$ cat config.mk
export PLATFORM = ihp-sg13g2
export DESIGN_NAME = vu_viu_issue_seq
export DESIGN_NICKNAME = d
export VERILOG_FILES = /design/src/rtl/vu_viu_issue_seq_pkg.sv /design/src/rtl/vu_viu_issue_pipe.sv /design/src/rtl/vu_viu_issue_seq.sv
export SDC_FILE = /design/constraint.sdc
export NUM_CORES = 1
export LEC_CHECK = 0
export BUFFER_PORTS_ARGS = -buffer_cell sg13g2_buf_2
export CAP_MARGIN = 30
export CORE_AREA = 35 35 160 163
export DETAILED_ROUTE_END_ITERATION = 6
export DIE_AREA = 0 0 195 198
export PLACE_DENSITY = 0.79
export SLEW_MARGIN = 10
export SYNTH_ARGS = -nofsm -noshare
export SYNTH_HDL_FRONTEND = slang
export SYNTH_SLANG_ARGS = --single-unit
$ cat constraint.sdc
create_clock -name clk -period 1.8 [get_ports clk]
set_input_delay 0.36 -clock clk [delete_from_list [all_inputs] [get_ports clk]]
set_output_delay 0.36 -clock clk [all_outputs]
set_load 0.01 [all_outputs]
$ cat src/rtl/vu_viu_issue_seq_pkg.sv
// vu_viu_issue_seq_pkg: shared widths and FSM state encoding for the VIU issue sequencer.
//   SZ_VIU_FN / SZ_VLEN : existing VIU function-word and element-index widths
//   state_e             : sequencer states IDLE, ISSUE, DRAIN
package vu_viu_issue_seq_pkg;
    localparam int SZ_VIU_FN = 11;
    localparam int SZ_VLEN = 11;
    typedef enum logic [1:0] {IDLE, ISSUE, DRAIN} state_e;
endpackage

$ cat src/rtl/vu_viu_issue_pipe.sv
// vu_viu_issue_pipe: s1/s2 valid+payload shift register aligning utidx and write address with the ALU.
//   clk, reset          : clock, synchronous active-high reset (clears valids only)
//   in_val/in_wen       : issue strobe from the sequencer, latched write enable
//   in_utidx/in_waddr   : element index and destination address of the issued element
//   s1_val/s1_utidx     : operand-read stage, feeds the ALU controls
//   s2_val/s2_waddr     : ALU stage, feeds write-back
module vu_viu_issue_pipe #(
    parameter int VLEN_W = 11,
    parameter int ADDR_W = 8
) (
    input  logic              clk,
    input  logic              reset,
    input  logic              in_val,
    input  logic              in_wen,
    input  logic [VLEN_W-1:0] in_utidx,
    input  logic [ADDR_W-1:0] in_waddr,
    output logic              s1_val,
    output logic [VLEN_W-1:0] s1_utidx,
    output logic              s2_val,
    output logic [ADDR_W-1:0] s2_waddr
);
    logic [ADDR_W-1:0] s1_waddr;

    always_ff @(posedge clk) begin
        if (reset) begin
            s1_val <= 1'b0;
            s2_val <= 1'b0;
        end else begin
            s1_val <= in_val;
            s2_val <= s1_val & in_wen;
        end
        s1_utidx <= in_utidx;
        s1_waddr <= in_waddr;
        s2_waddr <= s1_waddr;
    end
endmodule

$ cat src/rtl/vu_viu_issue_seq.sv
// vu_viu_issue_seq: element sequencer feeding operand reads and controls to the banked vector integer ALU.
//   cmd_*          : one-at-a-time command handshake (fn, vlen, wen, source/destination bases)
//   stall          : bank/port conflict, blocks new issue only
//   rd_en/rd_addrK : register-file operand reads, baseK + element index
//   alu_*          : ALU controls, one cycle after the read
//   wb_val/wb_addr : write-back slot, two cycles after the read
//   busy/done      : command in progress / one-cycle drain-complete pulse
module vu_viu_issue_seq
    import vu_viu_issue_seq_pkg::*;
#(
    parameter int FN_W = SZ_VIU_FN,
    parameter int VLEN_W = SZ_VLEN,
    parameter int ADDR_W = 8
) (
    input  logic              clk,
    input  logic              reset,
    input  logic              cmd_val,
    output logic              cmd_rdy,
    input  logic [FN_W-1:0]   cmd_fn,
    input  logic [VLEN_W:0]   cmd_vlen,
    input  logic              cmd_wen,
    input  logic [ADDR_W-1:0] cmd_base0,
    input  logic [ADDR_W-1:0] cmd_base1,
    input  logic [ADDR_W-1:0] cmd_based,
    input  logic              stall,
    output logic              rd_en,
    output logic [ADDR_W-1:0] rd_addr0,
    output logic [ADDR_W-1:0] rd_addr1,
    output logic              alu_val,
    output logic              alu_wen,
    output logic [FN_W-1:0]   alu_fn,
    output logic [VLEN_W-1:0] alu_utidx,
    output logic              wb_val,
    output logic [ADDR_W-1:0] wb_addr,
    output logic              busy,
    output logic              done
);
    state_e            state, state_n;
    // cnt is one bit wider than utidx so vlen = 2^VLEN_W reaches its last element without wrapping
    logic [VLEN_W:0]   cnt, cnt_n, vlen_q;
    logic [FN_W-1:0]   fn_q;
    logic              wen_q;
    logic [ADDR_W-1:0] base0_q, base1_q, based_q, cnt_a;
    logic              s1_val;

    assign cnt_a    = ADDR_W'(cnt);
    assign rd_addr0 = base0_q + cnt_a;
    assign rd_addr1 = base1_q + cnt_a;
    assign busy     = state != IDLE;
    assign alu_val  = s1_val;
    assign alu_wen  = s1_val & wen_q;
    assign alu_fn   = fn_q;

    always_ff @(posedge clk) begin
        if (reset) begin
            state <= IDLE;
            cnt   <= '0;
        end else begin
            state <= state_n;
            cnt   <= cnt_n;
        end
        if (cmd_rdy && cmd_val) begin
            fn_q    <= cmd_fn;
            vlen_q  <= cmd_vlen;
            wen_q   <= cmd_wen;
            base0_q <= cmd_base0;
            base1_q <= cmd_base1;
            based_q <= cmd_based;
        end
    end

    always_comb begin
        state_n = state;
        cnt_n   = cnt;
        cmd_rdy = 1'b0;
        rd_en   = 1'b0;
        done    = 1'b0;
        unique case (state)
            IDLE: begin
                cmd_rdy = 1'b1;
                if (cmd_val) begin
                    cnt_n   = '0;
                    state_n = (cmd_vlen != '0) ? ISSUE : DRAIN;
                end
            end
            ISSUE: begin
                if (!stall) begin
                    rd_en   = 1'b1;
                    cnt_n   = cnt + 1'b1;
                    state_n = (cnt == vlen_q - 1'b1) ? DRAIN : ISSUE;
                end
            end
            DRAIN: begin
                // the last element is in s2 once s1 is empty, so write-back completes this cycle
                if (!s1_val) begin
                    done    = 1'b1;
                    state_n = IDLE;
                end
            end
            default: state_n = IDLE;
        endcase
    end

    vu_viu_issue_pipe #(.VLEN_W(VLEN_W), .ADDR_W(ADDR_W)) u_pipe (
        .clk      (clk),
        .reset    (reset),
        .in_val   (rd_en),
        .in_wen   (wen_q),
        .in_utidx (cnt[VLEN_W-1:0]),
        .in_waddr (based_q + cnt_a),
        .s1_val   (s1_val),
        .s1_utidx (alu_utidx),
        .s2_val   (wb_val),
        .s2_waddr (wb_addr)
    );
endmodule

* Yosys cells after proc, flatten, opt, wreduce, memory -nomap -nowiden
Index checks and enable logic that the tools add are counted.
Storage, ports and cells: register bits after elaboration 91, input bits 52, word-level logic and storage cells 46
Operators by class: $add $sub $neg 5, eq/ne operators 6, multiplexer cells 14, bitwise operators 1, reduce and logical (&&, ||, !) cells 7
Operators by type and width (number):
- 8-bit adder | 3
- 12-bit two-way mux | 2
- 12-bit case mux with 2 select lines | 1
- 12-bit by 1-bit adder with 12-bit output, second input constant | 1
- 12-bit equality test | 1
- 12-bit nonzero test | 1
- 12-bit by 1-bit subtractor with 12-bit output, second input constant | 1
- 2-bit two-way mux | 5
- 2-bit inequality test, second input constant | 3
- 2-bit case mux with 3 select lines | 1
- 3-bit AND reduction | 2
- 1-bit two-way mux | 5
- 2-bit nonzero test | 2
- 2-bit by 1-bit equality test with 1-bit output, second input constant | 1
- 2-bit equality test, second input constant | 1
- 2-bit logical NOT | 1
- 1-bit AND | 1
- 1-bit logical AND | 1

* Logic depth before layout (Yosys ltp)
Gate-level depths: netlist of run 1.
word-level depth 5, gate-level depth with buffers 9, depth with buffers taken out 7

* Hierarchy
Synthesis of run 1 repeated with hierarchy kept, for this count alone.
Second synthesis, totals: cells, all modules 409, area total of the unflattened synthesis 8184.6 µm²
By module, submodules not included:
- vu_viu_issue_seq | instances 1, cells each 376, area each 6722.2 µm², sequential area each 3037.3 µm²
- vu_viu_issue_pipe | instances 1, cells each 33, area each 1462.4 µm², sequential area each 1420.7 µm²

* Least setup slack after synthesis of run 1
No wires, ideal clock.
path kind flip-flop to output port, start point reg cnt[1], end point out rd_addr0[5], arrival time 1172 ps, data required time 1440 ps, path slack 268 ps, stages on the path, launching flop included 9, path buffers 1, path through dfrbpq_1 -> buf_8 -> or2_1 -> a221oi_1 -> a21oi_2 -> or2_1 -> a21o_1 -> o21ai_1 -> xnor2_1
On the way: longest elaborated chain between the ends 1
RTL lines:
- from (decl) | line vu_viu_issue_seq.sv:40 | logic [VLEN_W:0] cnt, cnt_n, vlen_q;
- from (signal assigned) | line vu_viu_issue_seq.sv:60 | cnt <= cnt_n;
- 8-bit adder | line vu_viu_issue_seq.sv:47 | assign rd_addr0 = base0_q + cnt_a;
- to (decl) | line vu_viu_issue_seq.sv:27 | output logic [ADDR_W-1:0] rd_addr0,
Every way passes these cells.

* Worst setup path after layout of run 1
start point reg cnt[1], end point out rd_addr0[7]
Same word-level chain as after synthesis.

==> impl_metrics.csv, run 1 <==
group,metric,value,unit
hold_path,hold_path.class,"reg -> reg",
setup_path,crit_path_end_kind,"output pin",
drt,drc_errors,0,
cells_and_area,syn2layout_area_growth,23.87,%
die,dieArea,0.03861,mm²
sta,tightest_slew,342.5,ps
cts,ctsRootBufferMaster,"buf_4",
cells_and_area,drive_gt1_frac,0.2406,
cells_and_area,n_fill_cell,757,
setup_path,path_class,"reg -> out",
drt,first_pass_iters,4,
synthesis,yosysMostFrequentCell,"dfrbpq_1",
global_routing,gr-total-overflow,0,
placed_design,gp_congestion,0.5545,
die,chipHeight,198,µm
cells_and_area,antenna_cells,0,
synthesis,yosys.area.top_type_share,0.5326,
drt,drt_iter0_drc,182,
synthesis,synth-main-ff-cell,"dfrbpq_1",
die,ios,105,
synthesis,yosysWarnings,1,
synthesis,yosysUniqueCellTypes,39,
synthesis,synth_comb_area_leader,"simple AND/OR/NAND/NOR gates",
global_routing,grt_max_degree,17,
setup_path,cp-start-kind,"register",
synthesis,yosys-top-cells-area,"dfrbpq_1, mux2_1, xnor2_1",
sta,slew_headroom,0.8634,
drt,finalWirelength,16.88,mm
global_routing,grt_pass1_vias,3413,
sta,final-max-slew-violation-count,0,
synthesis,netlist_area,0.008370,mm²
power,p_per_area,471.0,mW/mm²
die,start_util,0.5376,
global_routing,grt_antenna_before_repair,0,
drt,via_per_inst,5.138,
cts,cts_sinks,91,
hold_path,hold_depth,0,
synthesis,synth_largest_area_cell,"dfrbpq_1",
hold_path,hold_path_end,"u_pipe.s2_waddr[1]$_DFF_P_",
cts,clk_pin_slew,30,ps
sta,finalWorstSetupSlack,-102.1,ps
sta,min_period_over_period,1.057,
setup_path,r2r_start,"cnt[0]$_SDFFE_PP0P_",
synthesis,synth-compound-area-share,0.06719,
cts,cts_buffer_depth,2,
sta,rsz0062_at_grt,"yes",
setup_path,worstPathMaxFanout,5,
sta,fanout_violations,1,
cts,tritoncts,"built",
setup_path,arrival,1540,ps
sta,setup_violations,5,
cts,htreeDepth,4,
cts,clock_latency,330,ps
die,core-area,0.01557,mm²
setup_path,regToRegEndpoint,"state[0]$_SDFFE_PP0P_",
die,num_rows,33,
power,ir_worst_vdd,11.14,mV
die,nWellTaps,0,
setup_path,required,1440,ps
placed_design,numPortBuffers,104,
synthesis,avgSynthCellArea,20.12,µm²
synthesis,synth_common_cells,"dfrbpq_1, mux2_1, xnor2_1",
sta,hold_viol,0,
synthesis,yosys.area_share.simple,0.1344,
hold_path,hold_start,"u_pipe.s1_waddr[1]$_DFF_P_",
cts,cts_inserted_buffers,17,
sta,tns,-397.6,ps
status,violations,"fanout limit, setup timing",
placed_design,place_area,0.009814,mm²
sta,finalCriticalPeriod,1902,ps
sta,clock_skew,5.005,ps
cells_and_area,finalInstanceArea,0.01037,mm²
setup_path,reg2reg_depth,9,
placed_design,hpwl,13.84,mm
synthesis,synth-xor-area-share,0.1075,
status,status,"complete, but fails checks",
drt,vias,3288,
job,drv_cap,0,
setup_path,r2r_setup_slack,220,ps
drt,wire_per_inst,26.38,µm
die,fp.dieW,195,µm
drt,ant_nets,0,
global_routing,grt_usage,0.05766,
sta,timing.fmax,525.7,MHz
synthesis,synthCells,416,
power,p_leak,385.7,nW
cells_and_area,nNetsFinal,689,
synthesis,synth_mux_area_frac,0.1108,
synthesis,ys_ff_latch,91,
synthesis,ys_seq_area_frac,0.5326,
global_routing,grt_first_pass_wirelength,25.10,mm
==> sequential cells by signal, summed over array words and instances (netlist names) <==
signal           count
cnt                 12
vlen_q              12
alu_fn              11
u_pipe.s1_utidx     11
base0_q              8
base1_q              8
based_q              8
u_pipe.s1_waddr      8
u_pipe.s2_waddr      8
state                2
u_pipe.s1_val        1
u_pipe.s2_val        1
wen_q                1
==> through the flow <==
step                      total power [W]  worst slack [ps]  hold slack, ps    util  std cells
after floorplan                  0.003496             268.3           183.6       -        506
after CTS                        0.004909            -86.01           193.9  0.6636        636
final                            0.004883            -102.1           193.6  0.6660        640
after global placement           0.003685             116.4           184.9  0.6304        606
after global routing             0.005053            -228.2           183.2  0.6660        640
after detailed placement         0.003713             52.10           184.5  0.6304        606
==> worst max-delay path, stage by stage, from the launching register on <==
cell and delay (ps):
dfrbpq_2 200, or2_1 120, a221oi_1 130, buf_2 140, o21ai_1 90, a21oi_2 130
nor3_2 70, o21ai_1 110, xnor2_1 110, buf_2 110
==> cells by family (layout without fill, tap and decap cells) <==
| logic type | after synthesis | after routing |
|---|---|---|
| compound gates | 53 | 53 |
| other cells | 1 | 91 |
| flops | 91 | 91 |
| buf+inv | 38 | 172 |
| xor+xnor | 62 | 62 |
| mux | 51 | 51 |
| simple gates | 120 | 120 |
==> power by group <==
| group | switching (W) | internal, W |
|---|---|---|
| sequential | 0.000109 | 0.00299 |
| combinational | 0.000280 | 0.000324 |
| clock | 0.000506 | 0.000678 |
| total | 0.000895 | 0.00399 |
==> cells in the final DEF (no fill, tap or decap), types with 3 or more instances in the layout <==
master and count:
a21o_1 6, a21oi_1 10, a21oi_2 6, a221oi_1 4
a22oi_1 3, and2_1 13, and3_1 3, buf_1 25
buf_2 110, buf_8 17, dfrbpq_1 86, dfrbpq_2 5
inv_1 18, mux2_1 50, nand2_1 11, nand2b_1 5
nand3_1 4, nand4_1 3, nor2_1 29, nor2b_1 8
nor3_1 9, nor3_2 3, nor4_1 5, o21ai_1 24
or2_1 10, or3_1 4, tiehi 91, xnor2_1 40
xor2_1 22
==> repair_timing <==
| item | CTS | global route |
|---|---|---|
| gates resized for setup | 10 | 1 |
| setup buffers | 8 | 4 |
| hold buffers | 0 | 0 |
| pin swaps | 14 | 5 |
| setup endpoints to repair | 8 | 8 |
==> how the worst max path moves through the flow <==
stage / slack, ps / endpoint / from
3_5_place_dp: 50 / rd_addr0[5] / cnt[0]$_SDFFE_PP0P_
6_report: -100 / rd_addr0[7] / cnt[1]$_SDFFE_PP0P_
5_1_grt: -230 / rd_addr1[7] / cnt[1]$_SDFFE_PP0P_
3_3_place_gp: 120 / rd_addr0[5] / cnt[0]$_SDFFE_PP0P_
4_1_cts: -90 / rd_addr0[5] / cnt[1]$_SDFFE_PP0P_
2_1_floorplan: 270 / rd_addr0[5] / cnt[1]$_SDFFE_PP0P_
==> per-layer routing <==
layer	global-route usage	vias up	wire (µm)
Metal2	0.1487	1405	9434
Metal4	0	0	320
Metal1	-	1823	-
Metal5	0	-	0
Metal3	0.08864	60	7124
==> cell type report <==
class / instances / area (µm²) / share of cell area
Multi-Input combinational cell: 286 / 3533 / 0.3407
Clock inverter: 5 / 27.22 / 0.002625
Tie cell: 91 / 660.4 / 0.06370
Inverter: 13 / 70.76 / 0.006825
Sequential cell: 91 / 4467 / 0.4309
Clock buffer: 17 / 391.9 / 0.03780
Timing Repair Buffer: 137 / 1217 / 0.1174
Power figures use the tool's default switching activity.
==> inputs of run 2 (changes only) <==
clock period = 1.87 ns   (was 1.8 ns; I/O delays follow)
==> run 2 against run 1 <==
The flow still finishes with violations (fanout limit, setup timing). Setup slack better by 3.6 ps. Clock power down 3%. Clock skew about the same. Design area down 0.14%. Largest cell class unchanged. Highest routed layer unchanged.
==> impl_metrics.csv, run 2 (synthesis results as in run 1) <==
group,metric,value,unit
status,status,"complete, but fails checks",
status,violations,"fanout limit, setup timing",
drt,ant_nets,0,
drt,via_per_inst,5.232,
sta,clock_skew,5.369,ps
sta,finalWorstSetupSlack,-98.52,ps
setup_path,arrival,1590,ps
sta,hold_slack,193.8,ps
placed_design,numPortBuffers,104,
sta,min_period_over_period,1.053,
die,fp.dieW,195,µm
cells_and_area,final_common_cell,"buf_2",
global_routing,grt_antenna_before_repair,0,
drt,drc_errors,0,
power,ir_worst_vdd,9.921,mV
cells_and_area,layout_common_cells,"buf_2, tiehi, dfrbpq_1, mux2_1, xnor2_1",
setup_path,crit_slowest_cell,"dfrbpq_2",
sta,slew_headroom,0.8723,
setup_path,crit_path_end_kind,"output pin",
cells_and_area,nNetsFinal,686,
cells_and_area,reg.largest.list,"cnt (12), vlen_q (12)",
cts,ctsHoldBuffers,0,
die,ios,105,
cts,tritoncts,"built",
die,dieArea,0.03861,mm²
placed_design,gp_congestion,0.5539,
placed_design,hpwl,13.73,mm
sta,tightest_slew,320.2,ps
drt,wire_per_inst,26.19,µm
drt,vias,3333,
sta,timing.fmax,508.0,MHz
die,num_rows,33,
cts,htreeDepth,4,
cells_and_area,postLayoutCoreUtil,0.6650,
cts,ctsRootBufferMaster,"buf_4",
die,start_util,0.5376,
sta,hold_viol,0,
drt,finalWirelength,16.69,mm
global_routing,gr-total-overflow,0,
cells_and_area,syn2layout_area_growth,23.69,%
setup_path,required,1500,ps
power,p_per_area,453.4,mW/mm²
job,drv_cap,0,
hold_path,hold_path.class,"reg -> reg",
power,p_leak,393.6,nW
die,core-area,0.01557,mm²
cts,cts_buffer_depth,2,
cells_and_area,n_fill_cell,739,
cells_and_area,drive_gt1_frac,0.2496,
die,chipHeight,198,µm
setup_path,cpPeakStageDelay,210,ps
setup_path,cpMostUsedCell,"o21ai_1",
setup_path,worstPathMaxFanout,5,
global_routing,grt_first_pass_wirelength,24.93,mm
sta,final-max-slew-violation-count,0,
cells_and_area,antenna_cells,0,
cts,clk_pin_slew,30,ps
global_routing,grt_max_degree,17,
cts,clock_latency,340,ps
drt,drt_iter0_drc,143,
sta,fanout_violations,1,
die,nWellTaps,0,
cts,cts_sinks,91,
drt,first_pass_iters,4,
setup_path,path_class,"reg -> out",
cts,cts_inserted_buffers,17,
global_routing,grt_pass1_vias,3477,
sta,setup_violations,4,
setup_path,cp_cell_sequence,"or2_1 > a221oi_1 > buf_2 > o21ai_1 > a21oi_2 > o21ai_1 > o21ai_1 > xnor2_1 > buf_2",
sta,finalCriticalPeriod,1969,ps
global_routing,grt_usage,0.05744,
sta,rsz0062_at_grt,"yes",
setup_path,cp-start-kind,"register",
run 2: through the flow:
| stage | power [W] | setup slack (ps) | TNS (ps) | instance area [µm²] | std cells |
|---|---|---|---|---|---|
| final | 0.004694 | -98.52 | -231.7 | 10350 | 637 |
| after global routing | 0.004874 | -183.7 | -857.3 | 10350 | 637 |
| after CTS | 0.004735 | -23.38 | -84.43 | 10340 | 637 |
| after detailed placement | 0.003574 | 104.9 | 0 | 9801 | 605 |
| after global placement | 0.003547 | 173.7 | 0 | 9801 | 605 |
| after floorplan | 0.003365 | 324.3 | 0 | 9023 | 506 |
run 2: per-layer routing:
layer	track usage	vias to the layer above	routed length (µm)
Metal1	-	1823	-
Metal2	0.1468	1445	9296
Metal3	0.08934	65	7055
Metal5	0	-	0
Metal4	0	0	333
run 2: path summary, 6_finish.rpt:
kind	from	endpoint	slack, ps	cells past startpoint
worst min register to register	u_pipe.s1_waddr[1]$_DFF_P_	u_pipe.s2_waddr[1]$_DFF_P_	190	0
worst max-delay path	cnt[1]$_SDFFE_PP0P_	rd_addr1[7]	-100	9
worst min-delay path	u_pipe.s1_waddr[1]$_DFF_P_	u_pipe.s2_waddr[1]$_DFF_P_	190	0
worst max register to register	cnt[1]$_SDFFE_PP0P_	u_pipe.s1_waddr[5]$_DFF_P_	330	9
run 2: what timing repair did:
action,4_1_cts,5_1_grt
setup buffers,10,2
pin swaps,16,7
endpoints found under the setup margin,8,8
gates resized for setup,11,5
hold endpoints to repair,0,0
run 2: power by group:
part | total, W | internal (W) | switching, W
Combinational | 0.000576 | 0.000307 | 0.000269
Clock | 0.00114 | 0.000653 | 0.000485
Sequential | 0.00298 | 0.00287 | 0.000105
Total | 0.00469 | 0.00383 | 0.000858
run 2: critical path, delay by kind of cell (launching register included):
| family | cells | cell delay [ps] |
|---|---|---|
| flip-flops | 1 | 210 |
| XOR/XNOR | 1 | 110 |
| AND/OR/NAND/NOR | 1 | 120 |
| AO/OA/AOI/OAI | 5 | 570 |
| buffers and inverters | 2 | 260 |
run 2: cell type report:
| type | instances | area (µm²) | share of cell area |
|---|---|---|---|
| Clock buffer | 17 | 391.9 | 0.03785 |
| Clock inverter | 5 | 27.22 | 0.002629 |
| Multi-Input combinational cell | 286 | 3540 | 0.3419 |
| Sequential cell | 91 | 4471 | 0.4318 |
| Tie cell | 91 | 660.4 | 0.06379 |
| Inverter | 13 | 70.76 | 0.006835 |
| Timing Repair Buffer | 134 | 1192 | 0.1151 |
==> inputs of run 3 (changes only) <==
CELL_PAD_IN_SITES_DETAIL_PLACEMENT = 0   (was not set)
CELL_PAD_IN_SITES_GLOBAL_PLACEMENT = 2   (was not set)
CORE_AREA = 35 35 185 188   (was 35 35 160 163)
DIE_AREA = 0 0 220 223   (was 0 0 195 198)
PLACE_DENSITY = 0.8   (was 0.79)
SKIP_CTS_REPAIR_TIMING = 1   (was not set)
==> run 3 against run 2 <==
The run still ends with fanout limit, setup timing unresolved. Combinational power is 3% lower. Final cell count is 0.31% higher. Clock power is 65% higher. Global-route usage is 1.1 points lower. Fmax is 3.9% higher. Critical path type unchanged. Critical endpoint is now rd_addr0[5]. Largest power group unchanged. Highest routed layer unchanged.
==> impl_metrics.csv, run 3 (synthesis results as in run 1) <==
group,metric,value,unit
setup_path,crit_path_end_kind,"output pin",
setup_path,path_class,"reg -> out",
hold_path,hold_start,"u_pipe.s1_waddr[6]$_DFF_P_",
placed_design,numPortBuffers,104,
cts,clk_pin_slew,30,ps
cells_and_area,reg.largest.list,"cnt (12), vlen_q (12)",
cts,clock_latency,300,ps
power,p_sw,0.0009524,W
die,chipHeight,223,µm
die,nWellTaps,0,
power,p_leak,778.8,nW
drt,wire_per_inst,26.61,µm
cts,htreeDepth,4,
sta,setup_violations,2,
setup_path,required,1500,ps
setup_path,cp-start-kind,"register",
sta,final-max-slew-violation-count,0,
sta,slew_headroom,0.8745,
cells_and_area,layout_common_cells,"buf_2, tiehi, dfrbpq_1, mux2_1, xnor2_1",
setup_path,startpoint,"cnt[1]$_SDFFE_PP0P_",
global_routing,grt_max_degree,17,
sta,hold_slack,191.9,ps
cts,tritoncts,"built",
status,violations,"fanout limit, setup timing",
drt,vias,3243,
die,fp.dieW,220,µm
global_routing,grt_usage,0.04656,
power,clkPwrFrac,0.347,
die,dieArea,0.04906,mm²
sta,tightest_slew,314.7,ps
cells_and_area,antenna_cells,0,
sta,rsz0062_at_grt,"yes",
sta,min_period_over_period,1.013,
setup_path,r2r_start,"cnt[0]$_SDFFE_PP0P_",
cells_and_area,finalInstanceArea,0.01071,mm²
placed_design,gp_congestion,0.5282,
die,ios,105,
drt,via_per_inst,5.075,
cells_and_area,drive_gt1_frac,0.2426,
power,p_per_area,506.5,mW/mm²
die,num_rows,39,
power,ir_worst_vdd,10.60,mV
power,swShare,0.1756,
cells_and_area,final_common_cell,"buf_2",
cells_and_area,syn2layout_area_growth,27.94,%
hold_path,hold_path.class,"reg -> reg",
drt,ant_nets,0,
placed_design,place_area,0.009814,mm²
power,intPower,0.004471,W
global_routing,grt_first_pass_wirelength,24.57,mm
cells_and_area,postLayoutCoreUtil,0.4850,
cts,cts_buffer_depth,2,
drt,finalWirelength,17.01,mm
die,start_util,0.3791,
power,seq_power_share,0.549,
cts,ctsRootBufferMaster,"buf_8",
drt,drc_errors,0,
sta,finalWorstSetupSlack,-24.20,ps
setup_path,worstPathMaxFanout,7,
sta,finalCriticalPeriod,1894,ps
global_routing,grt_antenna_before_repair,0,
global_routing,grt_pass1_vias,3440,
die,core-area,0.02208,mm²
power,combPwrFrac,0.103,
status,status,"complete, but fails checks",
setup_path,arrival,1520,ps
sta,hold_viol,0,
cts,cts_inserted_buffers,17,
cells_and_area,nNetsFinal,688,
drt,drt_iter0_drc,107,
sta,fanout_violations,1,
job,drv_cap,0,
drt,first_pass_iters,4,
sta,timing.fmax,527.9,MHz
global_routing,gr-total-overflow,0,
placed_design,hpwl,13.70,mm
cts,cts_sinks,91,
sta,clock_skew,2.903,ps
-- run 3: final timing paths --
path         slack [ps]  cells past startpoint                    endpoint
min                 190                      0  u_pipe.s2_waddr[6]$_DFF_P_
min reg2reg         190                      0  u_pipe.s2_waddr[6]$_DFF_P_
max                 -20                      9                 rd_addr0[5]
max reg2reg         330                      8  u_pipe.s1_waddr[5]$_DFF_P_
-- run 3: area by class of cell --
cell class	count	area (µm²)
flip-flops and latches	91	4465
multi-input cells	286	3540
fillers	1280	11370
inverters	13	70.76
repair buffers	136	1196
tie cells	91	660.4
clock buffers	17	749.3
clock inverters	5	27.22
-- run 3: power by group through the flow --
stage / Combinational (W) / Clock (W) / Sequential [W]
floorplan: 0.000386 / 0 / 0.00298
global placement: 0.000559 / 0 / 0.00300
detailed placement: 0.000564 / 0 / 0.00300
CTS: 0.000567 / 0.00193 / 0.00298
global route: 0.000625 / 0.00200 / 0.00300
finish: 0.000560 / 0.00188 / 0.00298
-- run 3: routing by layer --
layer / GRT usage / routed length (µm) / share of wire
Metal3: 0.08199 / 8050 / 0.47
Metal4: 0 / 127 / 0.0075
Metal5: 0 / 0 / 0
Metal2: 0.1067 / 8826 / 0.52
-- run 3: worst max-delay path, stage by stage, from the launching register on --
cell	delay, ps
dfrbpq_2	210
or2_1	130
a221oi_1	160
buf_2	140
a21oi_2	70
or2_1	130
a21o_1	120
o21ai_1	50
xnor2_1	110
buf_2	110
-- run 3: stage by stage --
step | total power, W | setup TNS, ps | std cells | setup WS [ps]
2_1_floorplan | 0.003365 | 0 | 506 | 324.3
3_3_place_gp | 0.003557 | 0 | 606 | 154.1
3_5_place_dp | 0.003568 | 0 | 606 | 131.5
4_1_cts | 0.005481 | -771.2 | 628 | -207.6
5_1_grt | 0.005630 | -656.3 | 639 | -155.7
6_report | 0.005424 | -34.46 | 639 | -24.20
